### src/rtl/pearson_hash_engine.sv
// rtl/pearson_hash_engine.sv - streaming multi-lane Pearson hash over a byte-serial message
//
// Purpose: hashes a byte stream into LANES independent 8-bit Pearson lanes
// (lane i seeded with i[7:0]) and reports the saturating message byte count.
// Parameters: LANES (1..32 hash lanes), LEN_W (byte-count width, saturating).
// Optional feature macro: PEARSON_TBL_WR_EN (writable permutation table).
// Ports:
//   clk, rst_n                 clock, synchronous active-low reset
//   in_valid/in_ready          input byte handshake
//   in_data, in_last           message byte, final-byte marker
//   out_valid/out_ready        result handshake
//   out_hash                   lane i at [8i+7:8i], registered
//   out_len                    message byte count, registered, saturating
//   tbl_wr_en/addr/data        table write port (PEARSON_TBL_WR_EN only)

module pearson_hash_engine #(
  parameter int LANES = 1,
  parameter int LEN_W = 16
) (
  input  logic               clk,
  input  logic               rst_n,
  input  logic               in_valid,
  output logic               in_ready,
  input  logic [7:0]         in_data,
  input  logic               in_last,
  output logic               out_valid,
  input  logic               out_ready,
  output logic [8*LANES-1:0] out_hash,
  output logic [LEN_W-1:0]   out_len
`ifdef PEARSON_TBL_WR_EN
  ,
  input  logic               tbl_wr_en,
  input  logic [7:0]         tbl_wr_addr,
  input  logic [7:0]         tbl_wr_data
`endif
);

  localparam logic [7:0] PEARSON_T [256] = '{
    8'd251, 8'd175, 8'd119, 8'd215, 8'd81,  8'd14,  8'd79,  8'd191, 8'd103, 8'd49,  8'd181, 8'd143, 8'd186, 8'd157, 8'd0,   8'd232,
    8'd31,  8'd32,  8'd55,  8'd60,  8'd152, 8'd58,  8'd17,  8'd237, 8'd174, 8'd70,  8'd160, 8'd144, 8'd220, 8'd90,  8'd57,  8'd223,
    8'd59,  8'd3,   8'd18,  8'd140, 8'd111, 8'd166, 8'd203, 8'd196, 8'd134, 8'd243, 8'd124, 8'd95,  8'd222, 8'd179, 8'd197, 8'd65,
    8'd180, 8'd48,  8'd36,  8'd15,  8'd107, 8'd46,  8'd233, 8'd130, 8'd165, 8'd30,  8'd123, 8'd161, 8'd209, 8'd23,  8'd97,  8'd16,
    8'd40,  8'd91,  8'd219, 8'd61,  8'd100, 8'd10,  8'd210, 8'd109, 8'd250, 8'd127, 8'd22,  8'd138, 8'd29,  8'd108, 8'd244, 8'd67,
    8'd207, 8'd9,   8'd178, 8'd204, 8'd74,  8'd98,  8'd126, 8'd249, 8'd167, 8'd116, 8'd34,  8'd77,  8'd193, 8'd200, 8'd121, 8'd5,
    8'd20,  8'd113, 8'd71,  8'd35,  8'd128, 8'd13,  8'd182, 8'd94,  8'd25,  8'd226, 8'd227, 8'd199, 8'd75,  8'd27,  8'd41,  8'd245,
    8'd230, 8'd224, 8'd43,  8'd225, 8'd177, 8'd26,  8'd155, 8'd150, 8'd212, 8'd142, 8'd218, 8'd115, 8'd241, 8'd73,  8'd88,  8'd105,
    8'd39,  8'd114, 8'd62,  8'd255, 8'd192, 8'd201, 8'd145, 8'd214, 8'd168, 8'd158, 8'd221, 8'd148, 8'd154, 8'd122, 8'd12,  8'd84,
    8'd82,  8'd163, 8'd44,  8'd139, 8'd228, 8'd236, 8'd205, 8'd242, 8'd217, 8'd11,  8'd187, 8'd146, 8'd159, 8'd64,  8'd86,  8'd239,
    8'd195, 8'd42,  8'd106, 8'd198, 8'd118, 8'd112, 8'd184, 8'd172, 8'd87,  8'd2,   8'd173, 8'd117, 8'd176, 8'd229, 8'd247, 8'd253,
    8'd137, 8'd185, 8'd99,  8'd164, 8'd102, 8'd147, 8'd45,  8'd66,  8'd231, 8'd52,  8'd141, 8'd211, 8'd194, 8'd206, 8'd246, 8'd238,
    8'd56,  8'd110, 8'd78,  8'd248, 8'd63,  8'd240, 8'd189, 8'd93,  8'd92,  8'd51,  8'd53,  8'd183, 8'd19,  8'd171, 8'd72,  8'd50,
    8'd33,  8'd104, 8'd101, 8'd69,  8'd8,   8'd252, 8'd83,  8'd120, 8'd76,  8'd135, 8'd85,  8'd54,  8'd202, 8'd125, 8'd188, 8'd213,
    8'd96,  8'd235, 8'd136, 8'd208, 8'd162, 8'd129, 8'd190, 8'd132, 8'd156, 8'd38,  8'd47,  8'd1,   8'd7,   8'd254, 8'd24,  8'd4,
    8'd216, 8'd131, 8'd89,  8'd21,  8'd28,  8'd133, 8'd37,  8'd153, 8'd149, 8'd80,  8'd170, 8'd68,  8'd6,   8'd169, 8'd234, 8'd151
  };

  typedef enum logic [1:0] {
    IDLE = 2'd0,
    HASH = 2'd1,
    DONE = 2'd2
  } state_t;

  state_t             state;
  logic [8*LANES-1:0] h;
  logic [8*LANES-1:0] h_next;
  logic [LEN_W-1:0]   len;
  logic [LEN_W-1:0]   len_next;
  logic               accept;

  // Gated by rst_n so the engine refuses bytes during the reset cycle itself.
  assign in_ready = rst_n & (state != DONE);
  assign accept   = in_valid & in_ready;

  // First byte of a message restarts the count; afterwards it sticks at all-ones.
  assign len_next = (state == IDLE) ? LEN_W'(1)
                  : ((&len) ? len : len + LEN_W'(1));

`ifdef PEARSON_TBL_WR_EN
  logic [7:0] tbl [256];

  // Writes are only safe while no message is in flight and nothing is
  // being accepted, so a message is always hashed with a single table.
  always_ff @(posedge clk) begin
    if (!rst_n) begin
      for (int k = 0; k < 256; k++) tbl[k] <= PEARSON_T[k];
    end else if (tbl_wr_en && (state == IDLE) && !accept) begin
      tbl[tbl_wr_addr] <= tbl_wr_data;
    end
  end
`endif

  for (genvar i = 0; i < LANES; i++) begin : g_lane
    localparam logic [7:0] SEED = 8'(i);
    logic [7:0] idx;

    // In IDLE the lane register is stale, so the seed stands in for it.
    assign idx = ((state == IDLE) ? SEED : h[8*i +: 8]) ^ in_data;
`ifdef PEARSON_TBL_WR_EN
    assign h_next[8*i +: 8] = tbl[idx];
`else
    assign h_next[8*i +: 8] = PEARSON_T[idx];
`endif
  end

  always_ff @(posedge clk) begin
    if (!rst_n) begin
      state     <= IDLE;
      h         <= '0;
      len       <= '0;
      out_valid <= 1'b0;
      out_hash  <= '0;
      out_len   <= '0;
    end else begin
      case (state)
        IDLE, HASH: begin
          if (accept) begin
            h   <= h_next;
            len <= len_next;
            if (in_last) begin
              state     <= DONE;
              out_valid <= 1'b1;
              out_hash  <= h_next;
              out_len   <= len_next;
            end else begin
              state <= HASH;
            end
          end
        end
        DONE: begin
          if (out_ready) begin
            state     <= IDLE;
            out_valid <= 1'b0;
            len       <= '0;
          end
        end
        default: state <= IDLE;
      endcase
    end
  end

endmodule
### config.mk
export PLATFORM = asap7
export DESIGN_NAME = pearson_hash_engine
export DESIGN_NICKNAME = d
export VERILOG_FILES = /design/src/rtl/pearson_hash_engine.sv
export SDC_FILE = /design/constraint.sdc
export NUM_CORES = 1
export LEC_CHECK = 0
export ABC_CLOCK_PERIOD_IN_PS = 560
export BUFFER_PORTS_ARGS = -buffer_cell BUFx2_ASAP7_75t_R
export CORE_MARGIN = 3
export CORE_UTILIZATION = 58
export CORNER = BC
export CTS_CLUSTER_SIZE = 8
export DETAILED_ROUTE_END_ITERATION = 8
export PLACE_DENSITY = 0.77
export SLEW_MARGIN = 10
export SYNTH_ARGS = -nofsm -noshare
export SYNTH_HDL_FRONTEND = slang
export SYNTH_SLANG_ARGS = --single-unit
### constraint.sdc
# times in ps, capacitances in fF
create_clock -name clk -period 560 [get_ports clk]
set_input_delay 56 -clock clk [delete_from_list [all_inputs] [get_ports clk]]
set_output_delay 56 -clock clk [all_outputs]
set_load 5 [all_outputs]
# After elaboration in Yosys (flattened, before gate mapping)
# Memory sizes are Yosys's and may differ from the RTL's.
# Index checks and enable logic that the tools add are counted.
# word_totals
reg_bits	51
romBits	2048
in_bits	13
out_inout_bits	26
wordCells	44
mem_count	1
# memory_table
name	words	width	read_ports	rd_ports_with_merged_regs	write_ports	line	rtl
(no name shown)	256	8	1	0	0	101	assign h_next[8*i +: 8] = PEARSON_T[idx];
# op_classes
n_addsub	1
magnitude_cmp	1
n_eq_ne	6
muxes	16
bitwise	4
reduce_logical	9
# ops
operator	count
two-way mux 16 bit	4
one-hot mux 16 bit (2 select lines)	1
two-way mux 8 bit	3
adder 16 x 1 -> 16 bit (second input constant)	1
AND reduction 16 bit	1
greater-or-equal comparator 9 bit (second input constant)	1
NOT 8 -> 9 bit	1
inequality test 2 bit (second input constant)	4
XOR 8 bit	1
two-way mux 2 bit	3
AND reduction 3 bit	2
one-hot mux 2 bit (2 select lines)	1
AND reduction 2 bit	2
AND reduction 4 bit	1
two-way mux 1 bit	3
AND 1 bit	2
equality test 2 x 1 -> 1 bit (second input constant)	1
equality test 2 bit (second input constant)	1
zero test 2 bit	1
one-hot mux 1 bit (2 select lines)	1
nonzero test 2 bit	1
OR reduction 2 bit	1

# Longest topological paths before layout
# Gate-level depths: netlist of the first run.
# depth
depth_word	7
mapped_depth	11
depth_no_buf	8

# Least setup slack after synthesis of the first run
# No wires, ideal clock.
# synth_timing
kind	flip-flop to flip-flop
startpoint	register len[2]
endpoint	register len[4]
setup_time_ps	15.0
arrival_time_ps	261.7
required_time_ps	545.0
path_slack_ps	283.3
path_stages_with_launch	11
path_buffers	2
synth_period_minus_slack_ps	276.7
cell_sequence	DFFHQNx1 > BUFx3 > OR5x1 > BUFx3 > OR5x1 > NOR2x2 > OR3x2 > OR3x1 > XNOR2x2 > OAI22x1 > AND2x2
# synth_via
elab_chain_cells	5
word_cells_on_any_way	6
classes_between	1 x add/sub; 4 x mux; 1 x reduce/logical
# synth_lines
element	line	rtl
start: declaration	66	logic [LEN_W-1:0] len;
start signal: assignment	118	len <= len_next;
adder 16 x 1 -> 16 bit / AND reduction 16 bit (equally long branches)	76	: ((&len) ? len : len + LEN_W'(1));
two-way mux 16 bit (*)	76	
two-way mux 16 bit (*)	75	assign len_next = (state == IDLE) ? LEN_W'(1)
two-way mux 16 bit (*)	116	if (accept) begin
one-hot mux 16 bit (2 select lines) (*)	114	case (state)
# Mark *: on every way between the ends. The rest lies on a longest branch, timed or not. The select of a mux whose other input is x is not followed.
# A chain may end at the register's enable or synchronous reset.

# Final worst setup path of the first run
# layout_timing
startpoint	register state[1]
endpoint	register out_hash[6]
# layout_via
elab_chain_cells	7
word_cells_on_any_way	13
classes_between	2 x eq/ne; 3 x mux; 4 x bitwise; 3 x reduce/logical; 1 x memory
# layout_lines
element	line	rtl
start: declaration	63	state_t state;
start signal: assignment	107	state <= IDLE;
start signal: assignment	120	state <= DONE;
start signal: assignment	125	state <= HASH;
zero test 2 bit	97, 114	
two-way mux 8 bit	97	assign idx = ((state == IDLE) ? SEED : h[8*i +: 8]) ^ in_data;
XOR 8 bit	97	
NOT 8 -> 9 bit (not written as such)	101	
memory (256 x 8 bit)	n/a	
two-way mux 8 bit (not written as such) (2 in series)	101	
end signal: assignment	122	out_hash <= h_next;
end: declaration	28	output logic [8*LANES-1:0] out_hash,
# Parallel ways exist; a longest one is shown, timed or not. The select of a mux whose other input is x is not followed.

==> results of run 1 <==
## area by class of cell
cell class                      instances  area share
Multi-Input combinational cell        652       0.743
Sequential cell                        51       0.157
Clock buffer                            8      0.0171
Inverter                               51      0.0235
Timing Repair Buffer                   40      0.0317
Tap cell                               92      0.0283
## worst max-delay path: cells and delay by family (launching register included)
kind	cells	cell delay, ps
flops	1	69
xor+xnor	1	67
compound gates	5	98
simple gates	2	104
## cell families after synthesis
group	Yosys count
AND/OR/NAND/NOR	277
buffers and inverters	144
AO/OA/AOI/OAI	341
flip-flops	51
XOR/XNOR	29
adder cells (fa/ha/maj)	5
## metal layers
| layer | wire length [um] | up-vias | GRT usage |
|---|---|---|---|
| M2 | 817 | 4375 | 0.202 |
| M7 | 0 | - | 0 |
| M4 | 503 | 122 | 0.0294 |
| M1 | - | 3052 | - |
| M3 | 1210 | 1067 | 0.165 |
| M5 | 87 | 8 | 0.0144 |
| M6 | 3 | 0 | 0 |
## report_power, final
part	leakage, nW	switching [mW]	internal, mW
Combinational	50.9	0.199	0.173
Clock	1.52	0.0476	0.0809
Sequential	8.35	0.00558	0.147
## sequential cells by signal, indices dropped and copies added, names as in the netlist
signal,flops
h,8
len,16
out_hash,8
out_len,16
out_valid,1
state,2
## path summary, 6_finish.rpt
| check | from | to | slack [ps] | cells after the start |
|---|---|---|---|---|
| max | state[1] | out_hash[6] | 155 | 8 |
| min | in_valid | state[0] | 28 | 2 |
| max reg2reg | state[1] | out_hash[6] | 155 | 8 |
| min reg2reg | h[6] | h[6] | 44 | 2 |
## metrics by stage
step	utilization	instance area, sq um	hold WS, ps
after floorplan	-	94.7	41.7
after global placement	0.589	93.2	43.7
after detailed placement	0.589	93.2	43.6
after CTS	0.599	94.9	27.1
after global routing	0.599	94.9	26.3
final	0.599	94.9	27.9
## cells in the final DEF, fill, tap and decap left out, drive strengths merged, types with 3 or more instances in the layout
cell type  count
AND2          77
AND3          51
AND4          11
AO21          99
AO22           7
AO221         28
AO31           8
AO32          19
AOI21         10
AOI211         6
AOI22          3
AOI221         3
BUF           48
DFFHQN        51
INV           51
MAJ            5
NAND2         43
NOR2          12
OA21          61
OA211         46
OAI21         17
OAI22         22
OR3           54
OR4           19
OR5            7
XNOR2         18
XOR2          11
==> run_results.csv, run 1 <==
group,metric,value,unit
drt,drt_pre_antenna_iters,4,
floorplan,core_area,158,sq um
worst_setup_path,cpMaxStageDelayCell,"NAND2x1",
worst_setup_path,timing.critical_path.fanout_max,65,
yosys,parity_gate_share_of_the_synthesized_area_counting_xor_and_xnor_cells,0.0496,
drt,ant_nets,0,
floorplan,core.rowCount,46,
yosys,yosys.area.top_type,"DFFHQNx1",
yosys,netlist.area_leader.share,0.157,
place,dp_hpwl,1.75,mm
sta,timing_worst_slew_pin_value,243,ps
global_routing,grt_first_pass_wirelength,3.95,mm
floorplan,die_footprint,353,sq um
yosys,ys_seq_area_frac,0.157,
sta,slew-limit-headroom,0.241,
worst_setup_path,worst_path_most_repeated_cell,"AO21x1",
sta,final.min_clock_period,405,ps
yosys,synth_area_per_cell,0.112,sq um
clock_network,cts_num_sinks,51,
sta,maxSlewViolCount,0,
final_layout,multi_input_area,70.5,sq um
final_layout,fillerInstances,854,
yosys,synth.top_cells.by_area,"DFFHQNx1 16%, AO21x1 8.9%, AND2x2 7.1%",
worst_setup_path,worstSetupStartpointType,"flip-flop",
worst_setup_path,arrival_time_reported_for_the_critical_path_endpoint,438,ps
clock_network,post_cts.resized_instances,0,
final_layout,finalNetCount,814,
yosys,ys_seq_elements,51,
clock_network,cts_root_buf,"BUFx4",
worst_setup_path,cp_cell_sequence,"AO21x1 -> XNOR2x2 -> NAND2x1 -> AO21x1 -> AND5x1 -> OAI21x1 -> OA211x2 -> AOI21x1",
yosys,fraction_of_registers_with_async_set_reset,0,
yosys,post_synth_and_or_nand_nor_area_fraction,0.264,
clock_network,clock_tree.htree_level_count,2,
sta,final_hold_viol_count,0,
yosys,area_share_of_fa_ha_maj_cells_after_synthesis,0.00693,
drt,routed_wl,2.62,mm
yosys,synth_most_common_cell,"AO21x1",
power,peakVddDrop,2.37,mV
yosys,synth-warning-count,1,
floorplan,chipWidth,18.8,um
final_layout,drive_above_1_share,0.360,
sta,setup_total_negative_slack,0,ps
yosys,synth_fp_nets,860,
final_layout,layout.cells.non_filler,894,
clock_network,cts_inserted_buffers,5,
yosys,syn-instance-count,847,
floorplan,start_util,0.598,
yosys,dominant_combinational_cell_family_by_area_after_synthesis,"compound AO/OA/AOI/OAI gates",
drt,vias_per_cell,9.65,
sta,rsz0062_at_grt,"no",
global_routing,grt_max_degree,72,
global_routing,gr-usage-all-layers,0.0853,
worst_setup_path,end_kind,"flip-flop",
worst_setup_path,cp_data_required_time,592,ps
yosys,synth_area,94.7,sq um
sta,achievable-frequency,2.47,GHz
worst_setup_path,cp_slowest_stage_delay,75,ps
sta,setup_slack,155,ps
final_layout,area_growth,0.139,%
drt,remaining_drc_errors,0,
drt,route.detailed.wl_per_inst,2.93,um
power,pwr_density_cell,6890,nW/um^2
drt,vias,8624,
global_routing,number_of_global_route_vias_before_repair,7176,
power,total_power,0.653,mW
floorplan,top_level_ports,39,
sta,timing.clock.skew,2.56,ps
floorplan,die_height,18.8,um
place,port_buffers,38,
global_routing,globalRouteOverflowTotal,0,
yosys,synth-main-ff-cell,"DFFHQNx1",
drt,drt_iter0_drc,434,
clock_network,clkLatencyLatePin,45,ps
clock_network,cts.clk_slew.worst_paths,22,ps
place,gp_routability_congestion,0.659,
run,drv.max_cap_violation_count,0,
final_layout,sequential_cell_area,14.9,sq um
clock_network,number_of_hold_buffers_added_after_cts,0,
final_layout,num_antenna_cells,0,
clock_network,cts_post_setup_buffers_inserted,0,
yosys,synth_compound_area_frac,0.423,
worst_setup_path,crit_type,"flip-flop to flip-flop",
place,post-place-cells,886,
clock_network,clockBufferDepth,2,
sta,min_period_over_period,0.724,
yosys,most_numerous_cell_types_in_the_synthesized_netlist,"96 x AO21x1, 78 x BUFx2, 77 x AND2x2",
outcome,outcome,"finished clean",
hold_path,hold_path.class,"primary input to flip-flop",
yosys,netlist-cell-type-count,44,
clock_network,cts_tree,"done",
sta,finalSetupViolations,0,
power,total_leakage_power,60.7,nW
place,pre_cts_ws,186,ps
Power figures use the tool's default switching activity.
==> inputs of run 2 (changes only) <==
- ABC_CLOCK_PERIOD_IN_PS: 560 -> 355
- CORE_UTILIZATION: 58 -> 57
- PLACE_DENSITY: 0.77 -> 0.79
- clock period: 560 -> 355 ps (I/O delays scaled with it)
==> run 2 against run 1 <==
Effect of this change:
- total power rose by 47%
- via count increased by 3.8%
- utilization is 1.3 points higher
- clock power fell by 5%
- register-to-register slack got worse by 120 ps
- critical path depth up 1
- global-route usage is 0.18 points higher
- worst hold slack got worse by 19 ps
- combinational power up 62%
- largest cell class unchanged
- highest routed layer unchanged
==> run_results.csv, run 2 (synthesis results as in run 1) <==
group,metric,value,unit
worst_setup_path,crit_type,"flip-flop to flip-flop",
place,dp_hpwl,2.00,mm
final_layout,drive_above_1_share,0.387,
global_routing,gr-usage-all-layers,0.0871,
clock_network,post_cts.resized_instances,0,
place,gp_routability_congestion,0.700,
place,port_buffers,38,
final_layout,top_regs,"len x16, out_len x16",
sta,timing.clock.skew,3.77,ps
floorplan,start_util,0.593,
power,total_leakage_power,63.0,nW
worst_setup_path,critical_path.n_buffers_inverters,1,
global_routing,number_of_global_route_vias_before_repair,7569,
worst_setup_path,startpoint_of_the_worst_slack_reg_to_reg_timing_path,"state[1]",
power,pwr_density_cell,9850,nW/um^2
floorplan,chipWidth,18.9,um
clock_network,cts_num_sinks,51,
global_routing,grt_first_pass_wirelength,4.17,mm
global_routing,grt_max_degree,61,
global_routing,globalRouteOverflowTotal,0,
worst_setup_path,arrival_time_reported_for_the_critical_path_endpoint,350,ps
final_layout,most-common-layout-cells,"96 x AO21x1, 77 x AND2x2, 61 x OA21x2",
worst_setup_path,cp_slowest_stage_delay,53,ps
floorplan,core.rowCount,46,
worst_setup_path,timing.critical_path.fanout_max,32,
worst_setup_path,worstSetupStartpointType,"flip-flop",
worst_setup_path,reg2reg_depth,9,
clock_network,clkLatencyLatePin,45,ps
final_layout,multi_input_area,70.5,sq um
hold_path,number_of_cells_traversed_by_the_worst_hold_path,2,
hold_path,holdCritStartpoint,"in_valid",
floorplan,top_level_ports,39,
power,total_power,0.962,mW
sta,slew-limit-headroom,0.602,
sta,achievable-frequency,3.16,GHz
final_layout,num_antenna_cells,0,
worst_setup_path,cp_cell_sequence,"AO21x2 -> XOR2x2 -> BUFx6f -> AND2x2 -> AO222x2 -> AO21x1 -> AO32x1 -> OA211x2 -> AOI21x1",
final_layout,fillerInstances,850,
worst_setup_path,cp_data_required_time,389,ps
drt,ant_nets,0,
power,peakVddDrop,3.53,mV
sta,timing_worst_slew_pin_value,127,ps
outcome,outcome,"finished clean",
drt,vias,8955,
drt,drt_pre_antenna_iters,4,
final_layout,sequential_cell_area,14.9,sq um
final_layout,layout.cells.non_filler,929,
drt,vias_per_cell,9.64,
final_layout,area_growth,3.19,%
sta,maxSlewViolCount,0,
clock_network,cts.clk_slew.worst_paths,23,ps
final_layout,layout_commonest_cell,"AO21x1",
worst_setup_path,critical-path-top-delay-family,"compound AO/OA/AOI/OAI gates",
final_layout,finalNetCount,849,
clock_network,cts_inserted_buffers,5,
worst_setup_path,ff2ff_setup_slack,39,ps
clock_network,cts_post_setup_buffers_inserted,0,
drt,drt_iter0_drc,441,
sta,finalSetupViolations,0,
hold_path,hold_path_endpoint,"state[0]",
clock_network,cts_tree,"done",
sta,min_period_over_period,0.891,
worst_setup_path,end_kind,"flip-flop",
sta,rsz0062_at_grt,"no",
drt,route.detailed.wl_per_inst,2.98,um
sta,setup_total_negative_slack,0,ps
run,drv.max_cap_violation_count,0,
worst_setup_path,cpMaxStageDelayCell,"XOR2x2",
worst_setup_path,timing.rr.end,"out_hash[6]",
floorplan,core_area,160,sq um
worst_setup_path,cp_num_cells,9,
floorplan,die_footprint,357,sq um
floorplan,die_height,18.9,um
hold_path,hold_path.class,"primary input to flip-flop",
place,post-place-cells,921,
clock_network,clockBufferDepth,2,
clock_network,cts_root_buf,"BUFx4",
drt,remaining_drc_errors,0,
sta,hold_slack,9.29,ps
clock_network,clock_tree.htree_level_count,2,
clock_network,number_of_hold_buffers_added_after_cts,0,
sta,final_hold_viol_count,0,
drt,routed_wl,2.77,mm
sta,final.min_clock_period,316,ps
## run 2: power breakdown
group	switching (mW)	internal, mW	total (mW)	leakage, nW
Clock	0.0748	0.0469	0.122	0.593
Sequential	0.00729	0.232	0.240	8.35
Combinational	0.327	0.274	0.601	54.1
## run 2: metrics by stage
stage,setup WS [ps],utilization,cell area [sq um]
final,38.7,0.612,97.7
after global routing,34.4,0.612,97.7
after CTS,45.2,0.612,97.7
after detailed placement,45.9,0.607,96.9
after global placement,46.9,0.607,96.9
after floorplan,78.3,-,94.7
## run 2: worst max-delay path by stage
stage / start / end
floorplan: len[2] / len[4]
global placement: state[0] / out_hash[3]
detailed placement: state[0] / out_hash[3]
CTS: state[0] / out_hash[6]
global route: state[0] / out_hash[6]
finish: state[1] / out_hash[6]
## run 2: layer usage
layer  GRT usage  wire (um)
M3         0.170       1290
M2         0.193        856
M4        0.0400        523
M6             0          5
M5        0.0183         90
M7             0          0
## run 2: final cells by class
class	instances	share of cell area
clock buffers	7	0.00716
clock inverters	1	0.00104
inverters	51	0.0228
multi-input cells	652	0.721
flip-flops and latches	51	0.152
well taps	92	0.0274
repair buffers	75	0.0686
==> inputs of run 3 (changes only) <==
- ABC_AREA: unset -> 1
- CORE_UTILIZATION: 57 -> 55
- PLACE_DENSITY: 0.79 -> 0.77
==> run 3 against run 2 <==
Effect of this change:
- via count down 11%
- worst hold slack better by 1.7 ps
- final cell count up 8.1%
- flip-flop and latch count unchanged
- first-iteration DRC count down 77%
- utilization down 2.5 points
- synthesized cell count up 5.7%
- clock power down 3%
==> run_results.csv, run 3 <==
group,metric,value,unit
worst_setup_path,end_kind,"flip-flop",
yosys,synth_area_per_cell,0.108,sq um
clock_network,clock_tree.htree_level_count,2,
drt,vias_per_cell,7.98,
global_routing,globalRouteOverflowTotal,0,
worst_setup_path,cp_cell_sequence,"AOI21x1 -> XNOR2x2 -> NAND2x1 -> NAND2x1 -> AO21x1 -> OAI21x1 -> OAI21x1 -> NOR2x1 -> NOR2x1 -> NOR2x1 -> AOI21x1",
yosys,synth_fp_nets,908,
yosys,ys_seq_area_frac,0.153,
hold_path,number_of_cells_traversed_by_the_worst_hold_path,3,
sta,rsz0062_at_grt,"no",
global_routing,gr-usage-all-layers,0.0835,
sta,achievable-frequency,2.96,GHz
place,gp_routability_congestion,0.670,
yosys,dominant_combinational_cell_family_by_area_after_synthesis,"compound AO/OA/AOI/OAI gates",
drt,routed_wl,2.60,mm
final_layout,finalNetCount,920,
drt,wirelength_m2,939,um
drt,m3_length,1.14,mm
outcome,outcome,"finished clean",
yosys,synth_compound_area_frac,0.395,
power,pwr_density_cell,8970,nW/um^2
floorplan,top_level_ports,39,
worst_setup_path,critical-path-top-delay-family,"simple AND/OR/NAND/NOR gates",
run,drv.max_cap_violation_count,0,
yosys,most_numerous_cell_types_in_the_synthesized_netlist,"141 x NOR2x1, 131 x NAND2x1, 116 x AOI21x1",
sta,min_period_over_period,0.952,
power,peakVddDrop,2.35,mV
yosys,yosys.area.top_type,"DFFHQNx1",
yosys,netlist.area_leader.share,0.153,
worst_setup_path,timing.rr.end,"out_hash[4]",
yosys,fraction_of_registers_with_async_set_reset,0,
worst_setup_path,crit_type,"flip-flop to flip-flop",
final_layout,area_growth,3.94,%
worst_setup_path,cpMaxStageDelayCell,"DFFHQNx1",
final_layout,num_antenna_cells,0,
yosys,synth-warning-count,1,
clock_network,cts_root_buf,"BUFx4",
hold_path,hold_path.class,"primary input to flip-flop",
sta,finalSetupViolations,0,
sta,slew-limit-headroom,0.547,
floorplan,core_area,171,sq um
clock_network,cts_post_setup_buffers_inserted,0,
final_layout,drive_above_1_share,0.185,
yosys,synth-main-ff-cell,"DFFHQNx1",
floorplan,die_height,19.3,um
sta,maxSlewViolCount,0,
power,total_power,0.904,mW
clock_network,cts_tree,"done",
final_layout,top_regs,"len x16, out_len x16",
yosys,synth_area,97.0,sq um
hold_path,holdCritStartpoint,"out_ready",
yosys,ys_seq_elements,51,
floorplan,core.rowCount,48,
floorplan,start_util,0.565,
global_routing,grt_max_degree,55,
yosys,parity_gate_share_of_the_synthesized_area_counting_xor_and_xnor_cells,0.0265,
clock_network,cts_inserted_buffers,5,
worst_setup_path,critical_path.n_buffers_inverters,0,
clock_network,clkLatencyLatePin,46,ps
hold_path,hold_path_endpoint,"state[1]",
worst_setup_path,cp_num_cells,11,
place,dp_hpwl,2.00,mm
drt,ant_nets,0,
drt,drt_iter0_drc,100,
yosys,synth.top_cells.by_area,"DFFHQNx1 15%, AOI21x1 14%, NOR2x1 13%",
global_routing,number_of_global_route_vias_before_repair,6943,
drt,vias,8010,
floorplan,die_footprint,372,sq um
worst_setup_path,worst_path_most_repeated_cell,"NOR2x1",
yosys,area_share_of_fa_ha_maj_cells_after_synthesis,0,
yosys,netlist-cell-type-count,33,
sta,timing.clock.skew,4.50,ps
drt,m4_wirelength,467,um
global_routing,grt_first_pass_wirelength,3.94,mm
yosys,syn-instance-count,895,
worst_setup_path,worstSetupStartpointType,"flip-flop",
final_layout,fillerInstances,965,
power,total_leakage_power,59.1,nW
clock_network,number_of_hold_buffers_added_after_cts,0,
final_layout,layout_commonest_cell,"NOR2x1",
worst_setup_path,cp_slowest_stage_delay,66,ps
final_layout,most-common-layout-cells,"141 x NOR2x1, 131 x NAND2x1, 116 x AOI21x1",
floorplan,chipWidth,19.3,um
worst_setup_path,ff2ff_setup_slack,17,ps
drt,remaining_drc_errors,0,
clock_network,cts_num_sinks,51,
worst_setup_path,reg2reg_depth,11,
sta,final.min_clock_period,338,ps
yosys,post_synth_and_or_nand_nor_area_fraction,0.341,
worst_setup_path,arrival_time_reported_for_the_critical_path_endpoint,370,ps
worst_setup_path,startpoint_of_the_worst_slack_reg_to_reg_timing_path,"state[0]",
worst_setup_path,cp_data_required_time,387,ps
sta,setup_total_negative_slack,0,ps
clock_network,post_cts.resized_instances,0,
place,port_buffers,38,
clock_network,clockBufferDepth,2,
yosys,synth_most_common_cell,"NOR2x1",
worst_setup_path,timing.critical_path.fanout_max,21,
clock_network,cts.clk_slew.worst_paths,24,ps
drt,drt_pre_antenna_iters,4,
sta,timing_worst_slew_pin_value,145,ps
drt,route.detailed.wl_per_inst,2.59,um
sta,final_hold_viol_count,0,
[run 3: cell types whose count changed after synthesis, moves of 45 or more]
cell / change
AND2x2: -52
AOI21x1: +106
NAND2x1: +88
NOR2x1: +130
OA211x2: -45
OAI21x1: +88
OR3x1: -50
[run 3: metrics by stage]
| stage | setup slack [ps] | cells | hold WS, ps | instance area, sq um | util |
|---|---|---|---|---|---|
| final | 17.1 | 1004 | 11.0 | 101 | 0.588 |
| after global routing | 8.80 | 1004 | 9.30 | 101 | 0.588 |
| after CTS | 24.9 | 1004 | 9.60 | 101 | 0.588 |
| after detailed placement | 26.5 | 996 | 45.7 | 100 | 0.583 |
| after global placement | 26.8 | 996 | 45.3 | 100 | 0.583 |
| after floorplan | 83.9 | 895 | 43.6 | 97.0 | - |
[run 3: tightest hold or removal path: stages]
cell and delay, ps:
BUFx2 12, OR4x1 14, AOI21x1 6
[run 3: worst max path at each step]
stage,to,start,slack [ps]
5_1_grt,h[7],state[0],9
3_5_place_dp,out_hash[7],state[0],27
6_report,out_hash[4],state[0],17
2_1_floorplan,h[6],state[1],84
3_3_place_gp,out_hash[7],state[0],27
4_1_cts,h[5],state[0],25
[run 3: logic make-up after synthesis]
family | Yosys count
simple gates | 359
compound gates | 344
buf+inv | 125
flops | 51
xor+xnor | 16
[run 3: final cells by class]
| class | instances | area [sq um] | share of cell area |
|---|---|---|---|
| sequential | 51 | 14.9 | 0.148 |
| clock buffer | 6 | 0.583 | 0.00579 |
| timing repair buffer | 62 | 5.34 | 0.0530 |
| clock inverter | 2 | 0.204 | 0.00203 |
| multi-input combinational | 719 | 74.0 | 0.734 |
| tap | 96 | 2.80 | 0.0278 |
| inverter | 68 | 3.00 | 0.0298 |
[run 3: power breakdown]
part	switching [mW]	internal [mW]	total [mW]	leakage [nW]
Sequential	0.00655	0.224	0.231	8.36
Combinational	0.375	0.181	0.556	50.2
Clock	0.0754	0.0426	0.118	0.587
Total	0.457	0.447	0.904	59.1
[run 3: per-layer routing]
layer  GRT usage  vias to the layer above  share of wire
M7             0                        -              0
M6             0                        0              0
M5        0.0133                        0          0.021
M4        0.0372                       51           0.18
M3         0.153                      747           0.44
M2         0.202                     4213           0.36
M1             -                     2999              -
